$ cat src/rtl/ccff_pkg.sv
// ccff_pkg: shared state encoding and CRC constants for the configuration-chain loader.
package ccff_pkg;

  typedef enum logic [2:0] {
    IDLE,
    FETCH,
    SHIFT_LO,
    SHIFT_HI,
    DONE
  } ccff_state_t;

  localparam logic [15:0] CCFF_CRC_POLY = 16'h1021;
  localparam logic [15:0] CCFF_CRC_INIT = 16'hFFFF;

endpackage

$ cat src/rtl/ccff_crc16.sv
// ccff_crc16: bit-serial CRC-16-CCITT (MSB-first, no reflection, no final XOR).
// One bit absorbed per cycle with en; init has priority and reloads the seed.
module ccff_crc16
  import ccff_pkg::*;
(
  input  logic        clk,
  input  logic        reset,
  input  logic        init,
  input  logic        en,
  input  logic        bit_in,
  output logic [15:0] crc
);

  logic [15:0] r_crc;
  logic        w_fb;

  assign w_fb = r_crc[15] ^ bit_in;

  always_ff @(posedge clk or posedge reset) begin
    if (reset) begin
      r_crc <= CCFF_CRC_INIT;
    end else if (init) begin
      r_crc <= CCFF_CRC_INIT;
    end else if (en) begin
      r_crc <= {r_crc[14:0], 1'b0} ^ (w_fb ? CCFF_CRC_POLY : 16'h0000);
    end
  end

  assign crc = r_crc;

endmodule

$ cat src/rtl/ccff_loader.sv
// ccff_loader: byte stream -> MSB-first ccff_head with divided prog_clk; fabric held until CHAIN_LEN bits shifted.
// Start-to-done 1+ceil(CHAIN_LEN/8)+2*CLK_DIV*CHAIN_LEN cycles; stalls in FETCH on !byte_valid. CRC readback under CCFF_CRC_EN.
module ccff_loader
  import ccff_pkg::*;
#(
  parameter int CHAIN_LEN = 1024,
  parameter int CLK_DIV   = 2
) (
  input  logic       clk,
  input  logic       reset,
  input  logic       start,
  input  logic       abort,
  input  logic [7:0] byte_data,
  input  logic       byte_valid,
  output logic       byte_ready,
  output logic       prog_clk,
  output logic       ccff_head,
  input  logic       ccff_tail,
  output logic       fabric_hold,
  output logic       busy,
  output logic       done
`ifdef CCFF_CRC_EN
  ,
  output logic [15:0] crc_head,
  output logic [15:0] crc_tail
`endif
);

  localparam int CNT_W = $clog2(CHAIN_LEN + 1);
  localparam int DIV_W = (CLK_DIV > 1) ? $clog2(CLK_DIV) : 1;
  localparam logic [CNT_W-1:0] CNT_LAST = CNT_W'(CHAIN_LEN - 1);
  localparam logic [DIV_W-1:0] DIV_LAST = DIV_W'(CLK_DIV - 1);

  ccff_state_t      r_state, w_next;
  logic [CNT_W-1:0] r_cnt;
  logic [DIV_W-1:0] r_div;
  logic [2:0]       r_bit;
  logic [7:0]       r_sr;
  logic             r_prog_clk, r_busy, r_done, r_hold;
  logic             w_start_ok, w_take, w_lo_last, w_hi_last, w_div_last, w_byte_ready;

  assign w_div_last   = (r_div == DIV_LAST);
  assign w_byte_ready = (r_state == FETCH) && !abort;
  assign w_take       = w_byte_ready && byte_valid;

  always_ff @(posedge clk or posedge reset) begin
    if (reset) r_state <= IDLE;
    else       r_state <= w_next;
  end

  always_comb begin
    w_next     = r_state;
    w_start_ok = 1'b0;
    w_lo_last  = 1'b0;
    w_hi_last  = 1'b0;
    case (r_state)
      IDLE: begin
        if (start) begin
          w_next     = FETCH;
          w_start_ok = 1'b1;
        end
      end
      DONE: begin
        if (abort) begin
          w_next = IDLE;
        end else if (start) begin
          w_next     = FETCH;
          w_start_ok = 1'b1;
        end
      end
      FETCH: begin
        if (abort)       w_next = IDLE;
        else if (w_take) w_next = SHIFT_LO;
      end
      SHIFT_LO: begin
        if (abort) begin
          w_next = IDLE;
        end else if (w_div_last) begin
          w_next    = SHIFT_HI;
          w_lo_last = 1'b1;
        end
      end
      SHIFT_HI: begin
        if (abort) begin
          w_next = IDLE;
        end else if (w_div_last) begin
          w_hi_last = 1'b1;
          if (r_cnt == CNT_LAST)   w_next = DONE;
          else if (r_bit == 3'd7)  w_next = FETCH;
          else                     w_next = SHIFT_LO;
        end
      end
      default: w_next = IDLE;
    endcase
  end

  // The register only shifts between bits of a byte, so its MSB is ccff_head and stays put in FETCH/DONE.
  always_ff @(posedge clk or posedge reset) begin
    if (reset) begin
      r_cnt <= '0;
      r_div <= '0;
      r_bit <= '0;
      r_sr  <= '0;
    end else begin
      if (w_start_ok) begin
        r_cnt <= '0;
        r_bit <= '0;
        r_div <= '0;
      end
      if (w_take) begin
        r_sr  <= byte_data;
        r_bit <= '0;
        r_div <= '0;
      end
      if ((r_state == SHIFT_LO || r_state == SHIFT_HI) && !abort) begin
        r_div <= w_div_last ? '0 : r_div + 1'b1;
      end
      if (w_hi_last) begin
        r_cnt <= r_cnt + 1'b1;
        r_bit <= r_bit + 1'b1;
        if (w_next == SHIFT_LO) r_sr <= {r_sr[6:0], 1'b0};
      end
    end
  end

  always_ff @(posedge clk or posedge reset) begin
    if (reset) begin
      r_prog_clk <= 1'b0;
      r_busy     <= 1'b0;
      r_done     <= 1'b0;
      r_hold     <= 1'b1;
    end else begin
      r_prog_clk <= (w_next == SHIFT_HI);
      r_busy     <= (w_next inside {FETCH, SHIFT_LO, SHIFT_HI});
      r_done     <= (w_next == DONE);
      r_hold     <= (w_next != DONE);
    end
  end

  assign byte_ready  = w_byte_ready;
  assign prog_clk    = r_prog_clk;
  assign ccff_head   = r_sr[7];
  assign fabric_hold = r_hold;
  assign busy        = r_busy;
  assign done        = r_done;

`ifdef CCFF_CRC_EN
  ccff_crc16 u_crc_head (
    .clk    (clk),
    .reset  (reset),
    .init   (w_start_ok),
    .en     (w_hi_last),
    .bit_in (r_sr[7]),
    .crc    (crc_head)
  );

  ccff_crc16 u_crc_tail (
    .clk    (clk),
    .reset  (reset),
    .init   (w_start_ok),
    .en     (w_lo_last),
    .bit_in (ccff_tail),
    .crc    (crc_tail)
  );
`else
  logic w_unused_tail;
  assign w_unused_tail = ccff_tail;
`endif

endmodule

$ cat config.mk
export PLATFORM = ihp-sg13g2
export DESIGN_NAME = ccff_loader
export DESIGN_NICKNAME = d
export VERILOG_FILES = /design/src/rtl/ccff_pkg.sv /design/src/rtl/ccff_crc16.sv /design/src/rtl/ccff_loader.sv
export SDC_FILE = /design/constraint.sdc
export NUM_CORES = 1
export LEC_CHECK = 0
export ABC_AREA = 1
export BUFFER_PORTS_ARGS = -buffer_cell sg13g2_buf_2
export CAP_MARGIN = 20
export CORE_MARGIN = 20
export CORE_UTILIZATION = 55
export CTS_BUF_LIST = sg13g2_buf_16
export CTS_CLUSTER_DIAMETER = 50
export DETAILED_ROUTE_END_ITERATION = 10
export PLACE_DENSITY_LB_ADDON = 0.3
export SYNTH_ARGS = -nofsm -noshare
export SYNTH_HDL_FRONTEND = slang
export SYNTH_SLANG_ARGS = --single-unit
$ cat constraint.sdc
create_clock -name clk -period 3.2 [get_ports clk]
set_clock_uncertainty 0.15 [all_clocks]
set_input_delay 0.48 -clock clk [delete_from_list [all_inputs] [get_ports clk]]
set_output_delay 0.48 -clock clk [all_outputs]
set_load 0.03 [all_outputs]
Word-level counts from Yosys, hierarchy flattened --
Cells that the tools add are included.
Cells by class: add/subtract/negate cells 3, equality and inequality tests 11, multiplexer cells 29, reductions and logical operators 10
Operators by type and width (count):
- 3-bit two-way mux | 12
- 8-bit two-way mux | 3
- 11-bit two-way mux | 2
- 3-bit case mux with 5 select lines | 1
- 3-bit by 2-bit == test with 1-bit output (second input constant) | 4
- 11-bit by 1-bit adder with 11-bit output (second input constant) | 1
- 11-bit by 10-bit == test with 1-bit output (second input constant) | 1
- 3-bit == test (second input constant) | 3
- 1-bit two-way mux | 9
- 3-bit nonzero test | 3
- 3-bit by 1-bit == test with 1-bit output (second input constant) | 2
- 3-bit by 1-bit adder with 3-bit output (second input constant) | 1
- 1-bit logical AND | 3
- 3-bit logical NOT | 1
- 3-bit != test (second input constant) | 1
- 2-bit two-way mux | 1
- 1-bit case mux with 2 select lines | 1
- 2-bit nonzero test | 1
- 1-bit adder (second input constant) | 1
- 1-bit logical NOT | 1
- 1-bit logical OR | 1
Word-level totals: bits in registers 30, input bits 14, output and inout bits 6

Depth between registers and ports, before layout --
Gate-level depths: netlist of the first run.
depth after elaboration 9, gate-level depth with buffers 12

Worst setup path before layout of the first run --
OpenSTA, ideal clock, no wires.
path kind input -> register, start input abort, end register r_cnt[10], library setup time 128 ps, arrival time 1223 ps, required time 2922 ps, setup slack 1699 ps, stages on the path 6, path through nor2_1 > inv_1 > nor3_1 > buf_1 > a21oi_1 > o21ai_1
On the way: longest elaborated chain between the ends 3
RTL lines:
- from (decl) | RTL line ccff_loader.sv:12 | input logic abort,
- 1-bit two-way mux, on equally long branches | RTL line ccff_loader.sv:64, ccff_loader.sv:84
- 1-bit case mux with 2 select lines or 1-bit two-way mux (tied branches) | RTL line ccff_loader.sv:56 | case (r_state)
- 2-bit nonzero test (no source line) or 11-bit two-way mux (tied branches)
- to (signal assigned) | RTL line ccff_loader.sv:119 | r_cnt <= r_cnt + 1'b1;
- to (decl) | RTL line ccff_loader.sv:35 | logic [CNT_W-1:0] r_cnt;
Parallel ways exist; a longest one is shown, timed or not. A chain may end at the register's enable or synchronous reset.

Final worst setup path of the first run --
start register r_cnt[0], end register r_sr[5]
On the way: longest elaborated chain between the ends 8
RTL lines:
- 11-bit by 10-bit == test with 1-bit output | RTL line ccff_loader.sv:88 | if (r_cnt == CNT_LAST) w_next = DONE;
- 3-bit two-way mux | RTL line ccff_loader.sv:88
- 3-bit two-way mux | RTL line ccff_loader.sv:86 | end else if (w_div_last) begin
- 3-bit two-way mux | RTL line ccff_loader.sv:84 | if (abort) begin
- 3-bit case mux with 5 select lines | RTL line ccff_loader.sv:56
- 3-bit by 2-bit == test with 1-bit output | RTL line ccff_loader.sv:121 | if (w_next == SHIFT_LO) r_sr <= {r_sr[6:0], 1'b0};
- 8-bit two-way mux | RTL line ccff_loader.sv:121
- 8-bit two-way mux | RTL line ccff_loader.sv:118 | if (w_hi_last) begin
- to (signal assigned) | RTL line ccff_loader.sv:111 | r_sr <= byte_data;
- to (signal assigned) | RTL line ccff_loader.sv:121
- to (decl) | RTL line ccff_loader.sv:38 | logic [7:0] r_sr;
Every way passes these cells.

==> results.cfg, run 1 <==
[status]
outcome = completed

[floorplanning]
rows = 17
die_h_um = 111
die_w_um = 111
io_pins = 20
initial_utilization = 0.607
core_um2 = 4500
die-area_um2 = 12200
n_tap_cell = 0

[synth]
avgSynthCellArea_um2 = 14.2
syn_inst = 193
syn_nets = 207
synth_common_cells = 45 x nand2_1, 34 x inv_1, 29 x dfrbpq_1, 26 x nand3_1, 14 x o21ai_1
ys_types = 17
yosysMostFrequentCell = nand2_1
synth-simple-area-share = 0.311
syn-cell-area_um2 = 2730
yosysTopAreaCell = dfrbpq_1
ys_ff_latch = 29
synth_comb_area_leader = simple AND/OR/NAND/NOR gates
yosysWarnings = 1
ys_seq_area_frac = 0.520
synth.area.mux_share = 0
synth_area_leaders = dfrbpq_1 52%, nand2_1 12%, nand3_1 8.6%, inv_1 6.8%, o21ai_1 4.6%
synth_compound_area_frac = 0.0770
synthXorXnorAreaFrac = 0
yosys.area.top_type_share = 0.520
synth-main-ff-cell = dfrbpq_1

[critical_path]
cp.depth = 12
worst-path-buf-inv = 1
critPathArrivalTime_ns = 1.73
crit_start = r_cnt[0]$_DFFE_PP0P_
ff2ff_setup_slack_ns = 1.36
cp_top_family = simple AND/OR/NAND/NOR gates
critPathMaxStageDelay_ns = 0.24
critPathMostFrequentCell = nand2_2
cp_slowest_cell = nand4_1
worstRegToRegCells = 12
crit_chain = nand2_2, nor3_2, nand4_1, nor3_2, nand3_1, nand2_1, nand2_2, nand2_2, buf_1, nor2b_1, nor2b_1, nand2_1
worstPathMaxFanout = 8
r2r_start = r_cnt[0]$_DFFE_PP0P_
worstReg2RegEnd = r_sr[5]$_DFF_PP0_
critPathKind = reg -> reg
endpoint_kind = register
cp-endpoint = r_sr[5]$_DFF_PP0_
worst_setup_path_start_kind = register
critPathRequiredTime_ns = 3.09

[detailed_routing]
wirelength_um = 4880
wl_metal4_um = 253
via_per_inst = 5.97
first_pass_iters = 4
drt-metal2-wl_um = 2720
drt_iter0_markers = 76
drcViolationCount = 0
ant_nets = 0
wl_metal3_um = 1900
wl_per_cell_um = 21.2
vias = 1373

[place]
place_congestion = 0.485
port_buffers = 18
dp.cells = 218
dp_hpwl_um = 3620
pre_cts_ws_ns = 1.34

[sta]
slew_headroom = 0.888
min_period_ns = 1.84
fanout_violations = 0
final-hold-violation-count = 0
fin_ws_ns = 1.36
timing.fmax_mhz = 543
rsz0062_at_grt = false
fin_crit_sh = 0.576
timing.setup.tns_ns = 0
whs_ns = 0.144
worst_pin_slew_ns = 0.281
slew_violations = 0
setup_viol = 0

[flow_run]
cap_violations = 0

[grt]
grt_first_pass_wirelength_um = 8140
grt_overflow = 0
antenna_found_initial = 0
grt_usage = 0.0610
grt_pass1_vias = 1318
grt_max_degree = 9

[power_and_ir_drop]
p_leak_uw = 0.0986
power_density_nw_per_um2 = 391
ir_drop_mv = 2.63

[hold_path]
holdCritPathClass = reg -> reg
min-delay-start = r_div$_DFFE_PP0P_

[cells_and_area]
final-instance-count-excl-fill = 230
antenna_cells = 0
syn2layout_area_growth_pct = 22.2
drive_gt1_frac = 0.157
final_nets = 243

[clocking]
cts_buffers = 9
clock_path_buffers = 2
path_clk_slew_ns = 0.02
cts.repair.resized = 0
cts_num_sinks = 29
htreeDepth = 3
clk_latency_ns = 0.16
cts_tree = built
cts-root-buf = buf_16
postCtsSetupRepairBufs = 0
cts_hold_buf = 0
==> worst reg2reg max path, stage by stage, from the launching register on <==
cell and delay (ns):
dfrbpq_1 0.21, nand2_2 0.09, nor3_2 0.10, nand4_1 0.24, nor3_2 0.18, nand3_1 0.14
nand2_1 0.07, nand2_2 0.06, nand2_2 0.08, buf_1 0.20, nor2b_1 0.07, nor2b_1 0.07
nand2_1 0.06
==> per-layer routing <==
| layer | track usage | part of all wire |
|---|---|---|
| Metal2 | 0.177 | 0.56 |
| Metal3 | 0.0803 | 0.39 |
| Metal4 | 0 | 0.052 |
| Metal5 | 0 | 0 |
==> worst min-delay path by stage <==
| stage | endpoint | slack (ns) | depth (start not counted) |
|---|---|---|---|
| floorplan | r_div$_DFFE_PP0P_ | 0.12 | 1 |
| global placement | r_div$_DFFE_PP0P_ | 0.13 | 1 |
| detailed placement | r_div$_DFFE_PP0P_ | 0.14 | 1 |
| CTS | r_div$_DFFE_PP0P_ | 0.14 | 1 |
| global route | r_div$_DFFE_PP0P_ | 0.17 | 1 |
| finish | r_div$_DFFE_PP0P_ | 0.14 | 1 |
==> cell families after synthesis <==
kind of cell,Yosys count
AOI/OAI and AO/OA,23
buffers and inverters,39
and+or+nand+nor,102
DFF,29
==> per-stage QoR <==
stage	util	total power, uW	area, um^2
final	0.742	1310	3340
after global routing	0.742	1350	3340
after CTS	0.742	1310	3340
after detailed placement	0.647	757	2920
after global placement	0.647	747	2920
after floorplan	-	714	2730
==> sequential cells by signal (all words and copies together) (netlist names) <==
| name | count |
|---|---|
| fabric_hold | 1 |
| r_cnt | 11 |
| busy | 1 |
| r_bit | 3 |
| r_state | 2 |
| prog_clk | 1 |
| done | 1 |
| r_div | 1 |
| r_sr | 8 |
==> placed cells by master, fill, tap and decap left out, drive strengths merged <==
cell type	Yosys	final
nand4	2	2
nor2b	4	4
buf	4	38
inv	35	38
nand2b	2	2
nand2	51	51
a21oi	8	8
nor3	4	4
dfrbpq	29	29
a22oi	1	1
nand3	26	26
o21ai	14	14
nor2	13	13
==> area by class of cell <==
class	count	area, um^2
Fill cell	197	1160
Multi-Input combinational cell	125	1060
Sequential cell	29	1420
Timing Repair Buffer	29	243
Clock buffer	9	408
Clock inverter	3	16.3
Inverter	35	192
==> where the power goes <==
part	switching [uW]	total [uW]	internal, uW
clock network	140	550	410
registers	27.1	620	593
logic	85.0	138	52.7
Power figures use the tool's default switching activity.
==> run 2, diff against run 1 <==
==> constraint.sdc (replaced) <==
create_clock -name clk -period 1.8 [get_ports clk]
set_clock_uncertainty 0.15 [all_clocks]
set_input_delay 0.27 -clock clk [delete_from_list [all_inputs] [get_ports clk]]
set_output_delay 0.27 -clock clk [all_outputs]
set_load 0.03 [all_outputs]
==> run 2 against run 1 <==
Setup slack got worse by 1.2 ns. Cell count rose by 0.87%. Non-clock buffer count rose by 2. Fmax rose by 13%. First-iteration DRC count fell by 5.3%. Die area did not move. Flip-flop and latch count did not move. Sequential share of layout area fell by 0.50 points. Total power rose by 77%. Register-to-register slack got worse by 1.2 ns. Hold slack got worse by 0.0018 ns. Critical endpoint unchanged. Largest power group unchanged. Highest routed layer unchanged.
==> results.cfg, run 2 (same netlist as run 1, synthesis figures left out) <==
[flow_run]
cap_violations = 0

[floorplanning]
core_um2 = 4500
io_pins = 20
die-area_um2 = 12200
initial_utilization = 0.607
n_tap_cell = 0
die_h_um = 111
die_w_um = 111
rows = 17

[hold_path]
min-delay-start = r_div$_DFFE_PP0P_
min_path_cells = 1
hold_path_end = r_div$_DFFE_PP0P_
holdCritPathClass = reg -> reg

[grt]
grt_max_degree = 9
grt_first_pass_wirelength_um = 7740
metal3_usage = 0.0836
antenna_found_initial = 0
metal2_usage = 0.156
grt_usage = 0.0575
grt_pass1_vias = 1318
grt-busiest-layer = Metal2
grt_use_metal4 = 0
grt_overflow = 0

[sta]
final-hold-violation-count = 0
timing.setup.tns_ns = 0
worst_pin_slew_ns = 0.243
slew_headroom = 0.903
rsz0062_at_grt = false
slew_violations = 0
fin_crit_sh = 0.908
setup_viol = 0
fanout_violations = 0
timing.fmax_mhz = 612
min_period_ns = 1.64

[place]
place_congestion = 0.484
port_buffers = 18
dp_hpwl_um = 3420
place_area_um2 = 2940
dp.cells = 219

[critical_path]
critPathMaxStageDelay_ns = 0.22
ff2ff_setup_slack_ns = 0.16
worstReg2RegEnd = r_sr[5]$_DFF_PP0_
endpoint_kind = register
critPathMostFrequentCell = nand2_2
worstPathMaxFanout = 8
cp_slowest_cell = dfrbpq_1
worst_setup_path_start_kind = register
critPathRequiredTime_ns = 1.69
critPathKind = reg -> reg
r2r_start = r_cnt[0]$_DFFE_PP0P_
crit_chain = nand2_2, nor3_2, nand4_1, nor3_2, nand3_1, nand2_1, nand2_2, nand2_2, buf_8, nor2b_1, nor2b_1, nand2_1
worstRegToRegCells = 12
critPathArrivalTime_ns = 1.52
crit_start = r_cnt[0]$_DFFE_PP0P_

[cells_and_area]
final-instance-count-excl-fill = 232
layout_commonest_cell = nand2_1
final_core_util = 0.751
antenna_cells = 0
largest_reg_flops = 11
final_nets = 245
reg.largest.list = r_cnt x11, r_sr x8, r_bit x3
layout_common_cells = 45 x nand2_1, 37 x inv_1, 29 x dfrbpq_1
nFillCells = 203
top_register = r_cnt
drive_gt1_frac = 0.168
fin_area_um2 = 3380
syn2layout_area_growth_pct = 23.6

[status]
outcome = completed

[clocking]
cts_hold_buf = 0
cts_buffers = 9
htreeDepth = 3
path_clk_slew_ns = 0.02
clock_path_buffers = 2
cts-root-buf = buf_16
cts_tree = built
clk_latency_ns = 0.15
cts_num_sinks = 29

[detailed_routing]
first_pass_iters = 4
ant_nets = 0
wirelength_um = 4680
drt_iter0_markers = 72
via_per_inst = 5.60
wl_per_cell_um = 20.2
vias = 1299
drcViolationCount = 0

[power_and_ir_drop]
p_leak_uw = 0.0947
ir_drop_mv = 6.65
power_density_nw_per_um2 = 685
==> run 2: how the worst max path moves through the flow <==
| stage | endpoint |
|---|---|
| 2_1_floorplan | r_sr[1]$_DFF_PP0_ |
| 5_1_grt | r_sr[5]$_DFF_PP0_ |
| 3_3_place_gp | r_cnt[5]$_DFFE_PP0P_ |
| 6_report | r_sr[5]$_DFF_PP0_ |
| 3_5_place_dp | r_cnt[2]$_DFFE_PP0P_ |
| 4_1_cts | r_cnt[1]$_DFFE_PP0P_ |
==> run 2: timing repair <==
item | CTS | global route
setup buffers | 0 | 1
endpoints found under the setup margin | 0 | 8
gates resized for setup | 0 | 2
==> run 2: power by group <==
| part | total [uW] | internal [uW] | switching (uW) |
|---|---|---|---|
| combinational | 242 | 94.2 | 148 |
| sequential | 1100 | 1050 | 47.8 |
| clock | 970 | 729 | 241 |
==> run 2: worst max-delay path, delay by kind of cell, from the launching register on <==
| family | cells | cell delay [ns] |
|---|---|---|
| flops | 1 | 0.22 |
| simple gates | 11 | 1.04 |
| buf+inv | 1 | 0.11 |
==> run 2: final cells by class <==
class / count / area, um^2 / area share
inverter: 35 / 192 / 0.0569
clock buffer: 9 / 408 / 0.121
sequential: 29 / 1420 / 0.420
timing repair buffer: 31 / 276 / 0.0816
clock inverter: 3 / 16.3 / 0.00483
multi-input combinational: 125 / 1070 / 0.316
==> run 2: per-stage QoR <==
step                      hold WS, ns  setup slack (ns)  total power, uW
after floorplan                 0.121             0.319             1270
after global routing            0.148           0.00365             2390
after global placement          0.133             0.192             1330
final                           0.142             0.165             2310
after detailed placement        0.138            0.0833             1340
after CTS                       0.144            0.0575             2320
==> run 2: layer usage <==
layer | up-vias | routed length, um | share of wire
Metal2 | 571 | 2650 | 0.57
Metal1 | 712 | - | -
Metal4 | 0 | 85 | 0.018
Metal3 | 16 | 1950 | 0.42
Metal5 | - | 0 | 0
